--- config.mk ---
export PLATFORM = ihp-sg13g2
export DESIGN_NAME = arm_sequencer
export DESIGN_NICKNAME = d
export VERILOG_FILES = /design/src/rtl/arm_sequencer_pkg.sv /design/src/rtl/step_settle.sv /design/src/rtl/arm_sequencer.sv
export SDC_FILE = /design/constraint.sdc
export NUM_CORES = 1
export LEC_CHECK = 0
export BUFFER_PORTS_ARGS = -buffer_cell sg13g2_buf_2
export CAP_MARGIN = 10
export CORE_UTILIZATION = 37
export CTS_CLUSTER_SIZE = 6
export DETAILED_ROUTE_END_ITERATION = 12
export SLEW_MARGIN = 20
export SYNTH_ARGS = -nofsm -noshare
export SYNTH_HDL_FRONTEND = slang
export SYNTH_SLANG_ARGS = --single-unit
--- constraint.sdc ---
create_clock -name CLK -period 3.4 [get_ports CLK]
set_input_delay 1.02 -clock CLK [delete_from_list [all_inputs] [get_ports CLK]]
set_output_delay 1.02 -clock CLK [all_outputs]
set_load 0.02 [all_outputs]
--- src/rtl/arm_sequencer_pkg.sv ---
// Shared types and defaults for the arm sequencer.
// Holds the FSM state encoding and default settle/timeout constants.
package arm_sequencer_pkg;

   typedef enum logic [1:0] {
      ST_IDLE = 2'd0,
      ST_MOVE = 2'd1,
      ST_FIN  = 2'd2,
      ST_FLT  = 2'd3
   } state_e;

   localparam int SETTLE_DEF = 5;
   localparam int TMO_DEF    = 50000000;

endpackage

--- src/rtl/step_settle.sv ---
// Per-step settle and timeout counters for the arm sequencer.
// Ports: clk, rst_n, en (in MOVE), all_pos (&AT_POS) -> done, timeout.
module step_settle
   import arm_sequencer_pkg::*;
#(
   parameter int SETTLE = SETTLE_DEF,
   parameter int TMO    = TMO_DEF
) (
   input  logic clk,
   input  logic rst_n,
   input  logic en,
   input  logic all_pos,
   output logic done,
   output logic timeout
);

   localparam int SCW = $clog2(SETTLE + 1);
   localparam int TCW = $clog2(TMO + 1);

   logic [SCW-1:0] settle_q, settle_d;
   logic [TCW-1:0] tmo_q, tmo_d;
   logic           first_q, first_d;

   // done fires on the cycle whose good sample brings the count to SETTLE
   always_comb begin
      done    = en && !first_q && all_pos
                && (settle_q == SCW'(SETTLE - 1));
      timeout = en && !done && (tmo_q == TCW'(TMO - 1));
      settle_d = settle_q;
      tmo_d    = tmo_q;
      first_d  = first_q;
      if (!en || done) begin
         settle_d = '0;
         tmo_d    = '0;
         first_d  = 1'b1;
      end else begin
         first_d = 1'b0;
         tmo_d   = tmo_q + TCW'(1);
         // first cycle of a step ignores AT_POS
         if (first_q)
            settle_d = '0;
         else if (all_pos)
            settle_d = settle_q + SCW'(1);
         else
            settle_d = '0;
      end
   end

   always_ff @(posedge clk or negedge rst_n) begin
      if (!rst_n) begin
         settle_q <= '0;
         tmo_q    <= '0;
         first_q  <= 1'b1;
      end else begin
         settle_q <= settle_d;
         tmo_q    <= tmo_d;
         first_q  <= first_d;
      end
   end

endmodule

--- src/rtl/arm_sequencer.sv ---
// Servo arm step sequencer: plays a position table, one step per settle.
// Ports: CLK, RST_N, START/ABORT/LOOP, WR_* table write, AT_POS in;
// DESIRED, STEP, BUSY, DONE, FAULT out (all registered).
module arm_sequencer
   import arm_sequencer_pkg::*;
#(
   parameter int NCH    = 3,
   parameter int NSTEP  = 4,
   parameter int PW     = 20,
   parameter int SETTLE = SETTLE_DEF,
   parameter int TMO    = TMO_DEF,
   localparam int SW    = $clog2(NSTEP),
   localparam int CW    = (NCH > 1) ? $clog2(NCH) : 1
) (
   input  logic              CLK,
   input  logic              RST_N,
   input  logic              START,
   input  logic              ABORT,
   input  logic              LOOP,
   input  logic              WR_EN,
   input  logic [SW-1:0]     WR_STEP,
   input  logic [CW-1:0]     WR_CH,
   input  logic [PW-1:0]     WR_DATA,
   input  logic [NCH-1:0]    AT_POS,
   output logic [NCH*PW-1:0] DESIRED,
   output logic [SW-1:0]     STEP,
   output logic              BUSY,
   output logic              DONE,
   output logic              FAULT
);

   state_e              state_q, state_d;
   logic [SW-1:0]       step_q, step_d;
   logic [NCH*PW-1:0]   desired_q, desired_d;
   logic                busy_q, busy_d;
   logic                done_q, done_d;
   logic                fault_q, fault_d;
   logic [PW-1:0]       tbl_q [NSTEP][NCH];
   logic [PW-1:0]       tbl_d [NSTEP][NCH];
   logic                st_done, st_tmo;

   step_settle #(
      .SETTLE (SETTLE),
      .TMO    (TMO)
   ) u_settle (
      .clk     (CLK),
      .rst_n   (RST_N),
      .en      (state_q == ST_MOVE),
      .all_pos (&AT_POS),
      .done    (st_done),
      .timeout (st_tmo)
   );

   always_comb begin
      state_d   = state_q;
      step_d    = step_q;
      desired_d = desired_q;
      tbl_d     = tbl_q;
      if (WR_EN && !busy_q && (int'(WR_CH) < NCH))
         tbl_d[WR_STEP][WR_CH] = WR_DATA;
      unique case (state_q)
         ST_IDLE, ST_FLT: begin
            if (START) begin
               state_d = ST_MOVE;
               step_d  = '0;
            end
         end
         ST_MOVE: begin
            if (st_done) begin
               if (step_q != SW'(NSTEP - 1))
                  step_d = step_q + SW'(1);
               else if (LOOP)
                  step_d = '0;
               else
                  state_d = ST_FIN;
            end else if (st_tmo) begin
               state_d = ST_FLT;
            end
         end
         ST_FIN:  state_d = ST_IDLE;
         default: state_d = ST_IDLE;
      endcase
      // abort overrides start and step completion
      if (ABORT) begin
         state_d = ST_IDLE;
         step_d  = step_q;
      end
      // load targets on the edge that enters each step
      if (state_d == ST_MOVE)
         for (int c = 0; c < NCH; c++)
            desired_d[c*PW +: PW] = tbl_q[step_d][c];
      busy_d  = (state_d == ST_MOVE) || (state_d == ST_FIN);
      done_d  = (state_d == ST_FIN);
      fault_d = (state_d == ST_FLT);
   end

   always_ff @(posedge CLK or negedge RST_N) begin
      if (!RST_N) begin
         state_q   <= ST_IDLE;
         step_q    <= '0;
         desired_q <= '0;
         busy_q    <= 1'b0;
         done_q    <= 1'b0;
         fault_q   <= 1'b0;
         for (int s = 0; s < NSTEP; s++)
            for (int c = 0; c < NCH; c++)
               tbl_q[s][c] <= '0;
      end else begin
         state_q   <= state_d;
         step_q    <= step_d;
         desired_q <= desired_d;
         busy_q    <= busy_d;
         done_q    <= done_d;
         fault_q   <= fault_d;
         tbl_q     <= tbl_d;
      end
   end

   assign DESIRED = desired_q;
   assign STEP    = step_q;
   assign BUSY    = busy_q;
   assign DONE    = done_q;
   assign FAULT   = fault_q;

endmodule
==> impl_metrics.ini, run 1 <==
[cells_and_area]
drive_above_1_share_pct = 17.59
fin_area_um2 = 31640
nFillCells = 3950
antenna_cells = 0
syn2layout_area_growth_pct = 17.14
final_cells = 1194
utilization_pct = 43.70
nNetsFinal = 1220

[power_and_ir_drop]
peakVddDrop_mv = 6.010
power_density_nw_per_um2 = 404.1
leakagePower_nw = 2821
total_power_mw = 12.79

[sta]
rsz0062_at_grt = no
skew_ps = 6.449
timing.final.ws_setup_ps = 778.5
slew_violations = 0
hold_slack_ps = 311.1
slew-limit-headroom_pct = 67.53
worst_pin_slew_ps = 814.2
finalSetupViolCount = 0
layout_min_cycle_time_ps = 2621
fin_setup_tns_ps = 0
drv_fanout = 1
finalHoldViolCount = 0
fmax_mhz = 381.5
min_period_over_period_pct = 77.10

[routing]
post_drt_wl_per_cell_um = 38.71
drt_wl_total_um = 46220
vias_per_cell = 6.878
wl_metal3_um = 20380
drt-pass1-iter-count = 4
wl_metal4_um = 599
drc_errors = 0
ant_nets = 0
wl_metal2_um = 25240
vias = 8212
first_iter_violations = 390

[synthesis]
synthesis.area_um2 = 27010
ys_seq_area_share_pct = 61.12
synth_xor_area_share_pct = 1.451
synth-compound-area-share_pct = 0.4163
netlist_instances = 939
syn_area_per_cell_um2 = 28.77
synth.top_cells.by_area = dfrbpq_1 61%, mux2_1 20%, mux4_1 8.5%
synth-simple-area-share_pct = 4.030
ys_top_cells_by_count = 337 x dfrbpq_1, 300 x mux2_1, 60 x mux4_1, 52 x buf_1, 43 x nor2_1
ys_types = 35
yosys.area.top_type = dfrbpq_1
synth-seq-cells = 337
yosysWarnings = 1
synth_comb_area_leader = multiplexers
muxShareOfSynthArea_pct = 28.62
synth_nets = 972
synth_most_common_cell = dfrbpq_1
ys.flop_type = dfrbpq_1
synth_top_area_share_pct = 61.12

[floorplanning]
core_area_um2 = 72400
start_util_pct = 37.31
io_pins = 98
fp.dieH_um = 305.2
taps = 0
die_width_um = 305.2
rows = 71
dieArea_um2 = 93140

[place]
place_congestion = 0.4548
pre_cts_ws_ps = 367.4
dp_cells = 1111
dpl_cell_area_um2 = 27970
port_buffers = 97
dpl.hpwl_um = 33960

[global_route]
grt_max_degree = 17
gr-total-overflow = 0
grt_pass1_vias = 9352
grt_pass1_wl_um = 70740
grt_usage_pct = 6.554
antenna_found_initial = 0

[worst_hold_path]
whs_path_depth = 1
hp-start = u_settle.tmo_q[0]
holdPathEnd = u_settle.tmo_q[0]
worst_hold_path_type = flip-flop to flip-flop

[clock_network]
clk_latency_ps = 400
cts-root-buf = buf_8
postCtsSetupBuffers = 0
cts_sinks = 337
ctsHoldBuffers = 0
clk_pin_slew_worst_paths_ps = 20
cts_tree = built
cts_buffers = 74
htreeDepth = 4
cts_buffer_depth = 3
post_cts_resized = 0

[critical_path]
crit_fanout = 7
reg2reg_from = u_settle.first_q
worstReg2RegEnd = DESIRED[23]
path_cells = buf_2 > nand4_1 > nor4_2 > a21oi_2 > a21oi_2 > buf_2 > buf_1 > mux4_1 > mux2_1
arrival_ps = 2890
slowest_stage = nand4_1
critPathLaunchType = primary input
critPathKind = primary input to flip-flop
critical_path.max_stage_delay_ps = 320
rr_worst_depth = 8
cp.required_ps = 3670
endpoint_kind = flip-flop
r2r_slack_ps = 1280

[run]
drv_cap = 0

[outcome]
status = complete, but fails checks
violations = max-fanout violations
[sequential cells by signal (all words and copies together), names as in the netlist, 2 cells and up]
| register | flops |
|---|---|
| state_q | 2 |
| DESIRED | 60 |
| STEP | 2 |
| u_settle.settle_q | 3 |
| tbl_q | 240 |
| u_settle.tmo_q | 26 |
[logic make-up (layout without fill, tap and decap cells)]
group           after synthesis  after routing
compound gates               10             10
xor+xnor                     27             27
buf+inv                      87            342
flops                       337            337
mux                         360            360
simple gates                118            118
[where the power goes]
| part | switching, mW | total, mW | internal (mW) |
|---|---|---|---|
| clock network | 1.37 | 4.81 | 3.43 |
| registers | 0.325 | 6.85 | 6.52 |
| logic | 0.431 | 1.13 | 0.699 |
| total | 2.13 | 12.8 | 10.7 |
[placed cells by master (no fill, tap or decap)]
cell type and count:
buf_8 3, nor2b_1 7, nand2b_2 1, nand3b_1 2, nand3_1 11, mux4_1 60
or3_1 1, buf_1 129, nor3_2 1, and3_1 4, or2_1 1, a21oi_1 3
a22oi_1 1, and2_1 3, nor3_1 9, inv_4 1, nor2_1 43, inv_1 10
nand2b_1 5, nand2_1 10, buf_16 80, nor4_2 2, xor2_1 12, xnor2_1 15
mux2_1 300, and4_1 5, a21o_1 1, buf_4 5, a21oi_2 2, a221oi_1 1
nand2_2 1, nor4_1 6, nand4_1 6, buf_2 114, dfrbpq_1 337, o21ai_1 2
[worst max path at each step]
stage	cells after the start	start	endpoint	slack (ps)
finish	9	AT_POS[2]	DESIRED[23]	780
floorplan	9	AT_POS[2]	DESIRED[10]	1180
detailed placement	9	AT_POS[2]	DESIRED[11]	370
CTS	9	AT_POS[2]	DESIRED[23]	790
global placement	9	AT_POS[2]	DESIRED[9]	420
global route	8	AT_POS[2]	DESIRED[21]	710
[layout make-up]
cell class,instances,area (um2),area share [%]
sequential,337,16510,52.18
timing repair buffer,250,2090,6.606
multi-input combinational,515,9322,29.46
clock buffer,81,3652,11.54
inverter,9,48.99,0.1548
clock inverter,2,16.33,0.05161
[routing by layer]
metal   vias to the layer above  share of wire [%]  GRT usage [%]
Metal5                        -                  0              0
Metal4                        0                1.3        0.05480
Metal3                       87                 44          10.39
Metal2                     3874                 55          16.34
Metal1                     4251                  -              -
[critical path: cells and delay by family]
kind | cells | cell delay (ps)
and+or+nand+nor | 2 | 600
buffers and inverters | 3 | 520
muxes | 2 | 400
AOI/OAI and AO/OA | 2 | 340
Power figures use the tool's default switching activity.
==> run 2, diff against run 1 <==
==> constraint.sdc (replaced) <==
create_clock -name CLK -period 2.5 [get_ports CLK]
set_input_delay 0.75 -clock CLK [delete_from_list [all_inputs] [get_ports CLK]]
set_output_delay 0.75 -clock CLK [all_outputs]
set_load 0.02 [all_outputs]
==> impl_metrics.ini, run 2 (same netlist as run 1, synthesis figures left out) <==
[outcome]
status = complete, but fails checks
violations = max-fanout violations

[routing]
wl_metal3_um = 20270
drc_errors = 0
vias = 8286
wl_metal4_um = 732
drt_wl_total_um = 46100
post_drt_wl_per_cell_um = 38.13
vias_per_cell = 6.854
wl_metal2_um = 25030
drt-pass1-iter-count = 4
ant_nets = 0
first_iter_violations = 341

[floorplanning]
io_pins = 98
fp.dieH_um = 305.2
dieArea_um2 = 93140
core_area_um2 = 72400
taps = 0
die_width_um = 305.2
start_util_pct = 37.31
rows = 71

[cells_and_area]
antenna_cells = 0
top_register = tbl_q
utilization_pct = 44.05
largest_register_ffs = 240
syn2layout_area_growth_pct = 18.06
nNetsFinal = 1235
drive_above_1_share_pct = 19.02
mostFrequentLayoutCell = dfrbpq_1
mostFrequentLayoutCells = 337 x dfrbpq_1, 300 x mux2_1, 125 x buf_2

[clock_network]
cts_sinks = 337
cts_tree = built
post_cts_resized = 0
htreeDepth = 4
ctsHoldBuffers = 0
cts_buffer_depth = 3
clk_pin_slew_worst_paths_ps = 20
clk_latency_ps = 390
postCtsSetupBuffers = 0
cts_buffers = 74
cts-root-buf = buf_8

[sta]
layout_min_cycle_time_ps = 1924
fin_setup_tns_ps = 0
slew_violations = 0
worst_pin_slew_ps = 414.1
drv_fanout = 1
timing.final.ws_setup_ps = 575.7
rsz0062_at_grt = no
finalHoldViolCount = 0
min_period_over_period_pct = 76.97
finalSetupViolCount = 0
skew_ps = 6.599
slew-limit-headroom_pct = 83.49
fmax_mhz = 519.7

[place]
pre_cts_ws_ps = 144.5
port_buffers = 97
dpl.hpwl_um = 34040
place_congestion = 0.4517

[global_route]
grt_pass1_wl_um = 70440
grt_max_degree = 17
grt_pass1_vias = 9402
antenna_found_initial = 0
gr-total-overflow = 0
grt_usage_pct = 6.492

[worst_hold_path]
worst_hold_path_type = flip-flop to flip-flop

[critical_path]
endpoint_kind = flip-flop
critPathLaunchType = primary input
cp.required_ps = 2770
arrival_ps = 2200
critPathKind = primary input to flip-flop
crit_fanout = 8

[run]
drv_cap = 0

[power_and_ir_drop]
leakagePower_nw = 2816
peakVddDrop_mv = 10.29
power_density_nw_per_um2 = 545.4
total_power_mw = 17.39
-- run 2: cell count changes in the layout (fill, tap and decap cells not counted), sizes merged --
cell / change
buf: +15
-- run 2: per-stage QoR --
stage	cells	area, um2	hold slack (ps)
floorplan	939	27010	280.9
global placement	1126	28220	299.0
detailed placement	1126	28220	308.7
CTS	1209	31890	315.6
global route	1209	31890	318.7
finish	1209	31890	312.8
-- run 2: final timing paths --
check / start / end / slack (ps) / cells past startpoint
setup / recovery: AT_POS[2] / DESIRED[19] / 580 / 11
hold / removal: tbl_q[42] / tbl_q[42] / 310 / 1
setup reg to reg: u_settle.settle_q[1] / DESIRED[19] / 800 / 8
hold reg to reg: tbl_q[42] / tbl_q[42] / 310 / 1
max in group asynchronous: RST_N / tbl_q[75] / 1180 / 4
min in group asynchronous: RST_N / tbl_q[159] / 590 / 1
-- run 2: metal layers --
layer / share of wire [%] / GRT usage (%) / vias up
Metal1: - / - / 4289
Metal2: 54 / 16.03 / 3916
Metal3: 44 / 10.32 / 78
Metal4: 1.6 / 0.1872 / 3
Metal5: 0.13 / 0 / -
-- run 2: area by class of cell --
class                           instances  area, um2
Fill cell                            3930      40510
Timing Repair Buffer                  265       2339
Sequential cell                       337      16510
Clock buffer                           81       3652
Multi-Input combinational cell        515       9322
Inverter                                9      48.99
Clock inverter                          2      16.33
-- run 2: critical path: stages --
cell and delay, ps:
buf_2 50, nand4_1 180, buf_1 160, nor4_1 140, nor2_1 70, a221oi_1 140
buf_8 140, buf_4 140, buf_1 150, mux4_1 160, mux2_1 120
-- run 2: where the power goes --
| part | switching (mW) | internal, mW |
|---|---|---|
| registers | 0.433 | 8.87 |
| clock network | 1.86 | 4.67 |
| logic | 0.600 | 0.957 |
| total | 2.89 | 14.5 |
==> run 3, diff against run 2 <==
==> constraint.sdc (replaced) <==
create_clock -name CLK -period 1.9 [get_ports CLK]
set_input_delay 0.57 -clock CLK [delete_from_list [all_inputs] [get_ports CLK]]
set_output_delay 0.57 -clock CLK [all_outputs]
set_load 0.02 [all_outputs]
==> impl_metrics.ini, run 3 (same netlist as run 1, synthesis figures left out) <==
[cells_and_area]
antenna_cells = 0
utilization_pct = 45.16
regArea_um2 = 16510
syn2layout_area_growth_pct = 21.05
drive_above_1_share_pct = 22.02
mostFrequentLayoutCell = dfrbpq_1
nFillCells = 3911
mostFrequentLayoutCells = 337 x dfrbpq_1, 300 x mux2_1, 134 x buf_2
largest_register_ffs = 240
multi_input_comb_area_um2 = 9322
final_cells = 1226
nNetsFinal = 1252
top_register = tbl_q

[outcome]
status = complete, but fails checks
violations = max-fanout violations

[clock_network]
cts-root-buf = buf_8
ctsHoldBuffers = 0
clk_pin_slew_worst_paths_ps = 20
htreeDepth = 4
cts_tree = built
cts_sinks = 337
post_cts_resized = 0
cts_buffer_depth = 3
cts_buffers = 74
clk_latency_ps = 390
postCtsSetupBuffers = 0

[floorplanning]
dieArea_um2 = 93140
die_width_um = 305.2
rows = 71
core_area_um2 = 72400
io_pins = 98
fp.dieH_um = 305.2
taps = 0
start_util_pct = 37.31

[worst_hold_path]
worst_hold_path_type = flip-flop to flip-flop

[routing]
first_iter_violations = 353
ant_nets = 0
drt_wl_total_um = 46460
wl_metal4_um = 464
wl_metal2_um = 25360
vias = 8287
post_drt_wl_per_cell_um = 37.90
drt-pass1-iter-count = 4
wl_metal3_um = 20600
drc_errors = 0
vias_per_cell = 6.759

[global_route]
grt_usage_pct = 6.603
grt_pass1_wl_um = 71060
grt_max_degree = 17
gr-total-overflow = 0
grt_pass1_vias = 9428
antenna_found_initial = 0

[sta]
hold_slack_ps = 311.3
drv_fanout = 1
rsz0062_at_grt = no
skew_ps = 7.680
worst_pin_slew_ps = 259.9
slew-limit-headroom_pct = 89.63
slew_violations = 0
layout_min_cycle_time_ps = 1609
finalHoldViolCount = 0
finalSetupViolCount = 0
fmax_mhz = 621.7
min_period_over_period_pct = 84.66

[power_and_ir_drop]
peakVddDrop_mv = 6.835
power_density_nw_per_um2 = 701.1
total_power_mw = 22.92
leakagePower_nw = 2781

[critical_path]
crit_fanout = 8
arrival_ps = 1880
cp.required_ps = 2170
critPathKind = primary input to flip-flop
endpoint_kind = flip-flop
critPathLaunchType = primary input

[place]
port_buffers = 97
dp_cells = 1143
place_congestion = 0.4512
dpl.hpwl_um = 33860

[run]
drv_cap = 0
## run 3: changes by cell type in the layout (fill, tap and decap cells not counted)
| cell | before | now |
|---|---|---|
| buf_8 | 9 | 24 |
| buf_16 | 80 | 90 |
| buf_2 | 125 | 134 |
| buf_4 | 8 | 14 |
| buf_1 | 124 | 101 |
## run 3: stage by stage
step	area (um2)	setup TNS [ps]	setup WS, ps
global placement	29010	-6621	-140.8
CTS	32700	0	293.1
detailed placement	29030	-4233	-110.8
finish	32700	0	291.4
global route	32700	0	182.3
floorplan	27010	0	131.3
## run 3: per-layer routing
layer   vias up  GRT usage (%)  part of all wire (%)
Metal2     3895          16.41                    55
Metal3       66          10.55                    44
Metal5        -              0                 0.065
Metal1     4322              -                     -
Metal4        4        0.02283                   1.0
## run 3: path summary, 6_finish.rpt
kind	start	cells past startpoint	endpoint	slack, ps
worst max-delay path	AT_POS[2]	11	DESIRED[4]	290
worst min-delay path	u_settle.tmo_q[0]	1	u_settle.tmo_q[0]	310
worst max register to register	u_settle.settle_q[1]	9	DESIRED[4]	340
worst min register to register	u_settle.tmo_q[0]	1	u_settle.tmo_q[0]	310
max in group asynchronous	RST_N	5	DESIRED[17]	780
min in group asynchronous	RST_N	2	DESIRED[4]	650
## run 3: area by class of cell
cell class              instances  share of cell area, %
clock buffers                  81                  11.17
multi-input cells             515                  28.51
flip-flops and latches        337                  50.49
inverters                       9                 0.1498
clock inverters                 2                0.04994
repair buffers                282                  9.628
## run 3: critical path, stage by stage
cell      delay [ps]
buf_2             50
nand4_1          110
buf_4            110
nor4_1           120
nor2_1            70
a221oi_1         180
buf_8            170
buf_8            100
buf_1            120
mux4_1           160
mux2_1           120
## run 3: power by group
group          switching [mW]  internal (mW)
clock                    2.46           6.14
sequential              0.565           11.7
combinational           0.788           1.29
total                    3.81           19.1
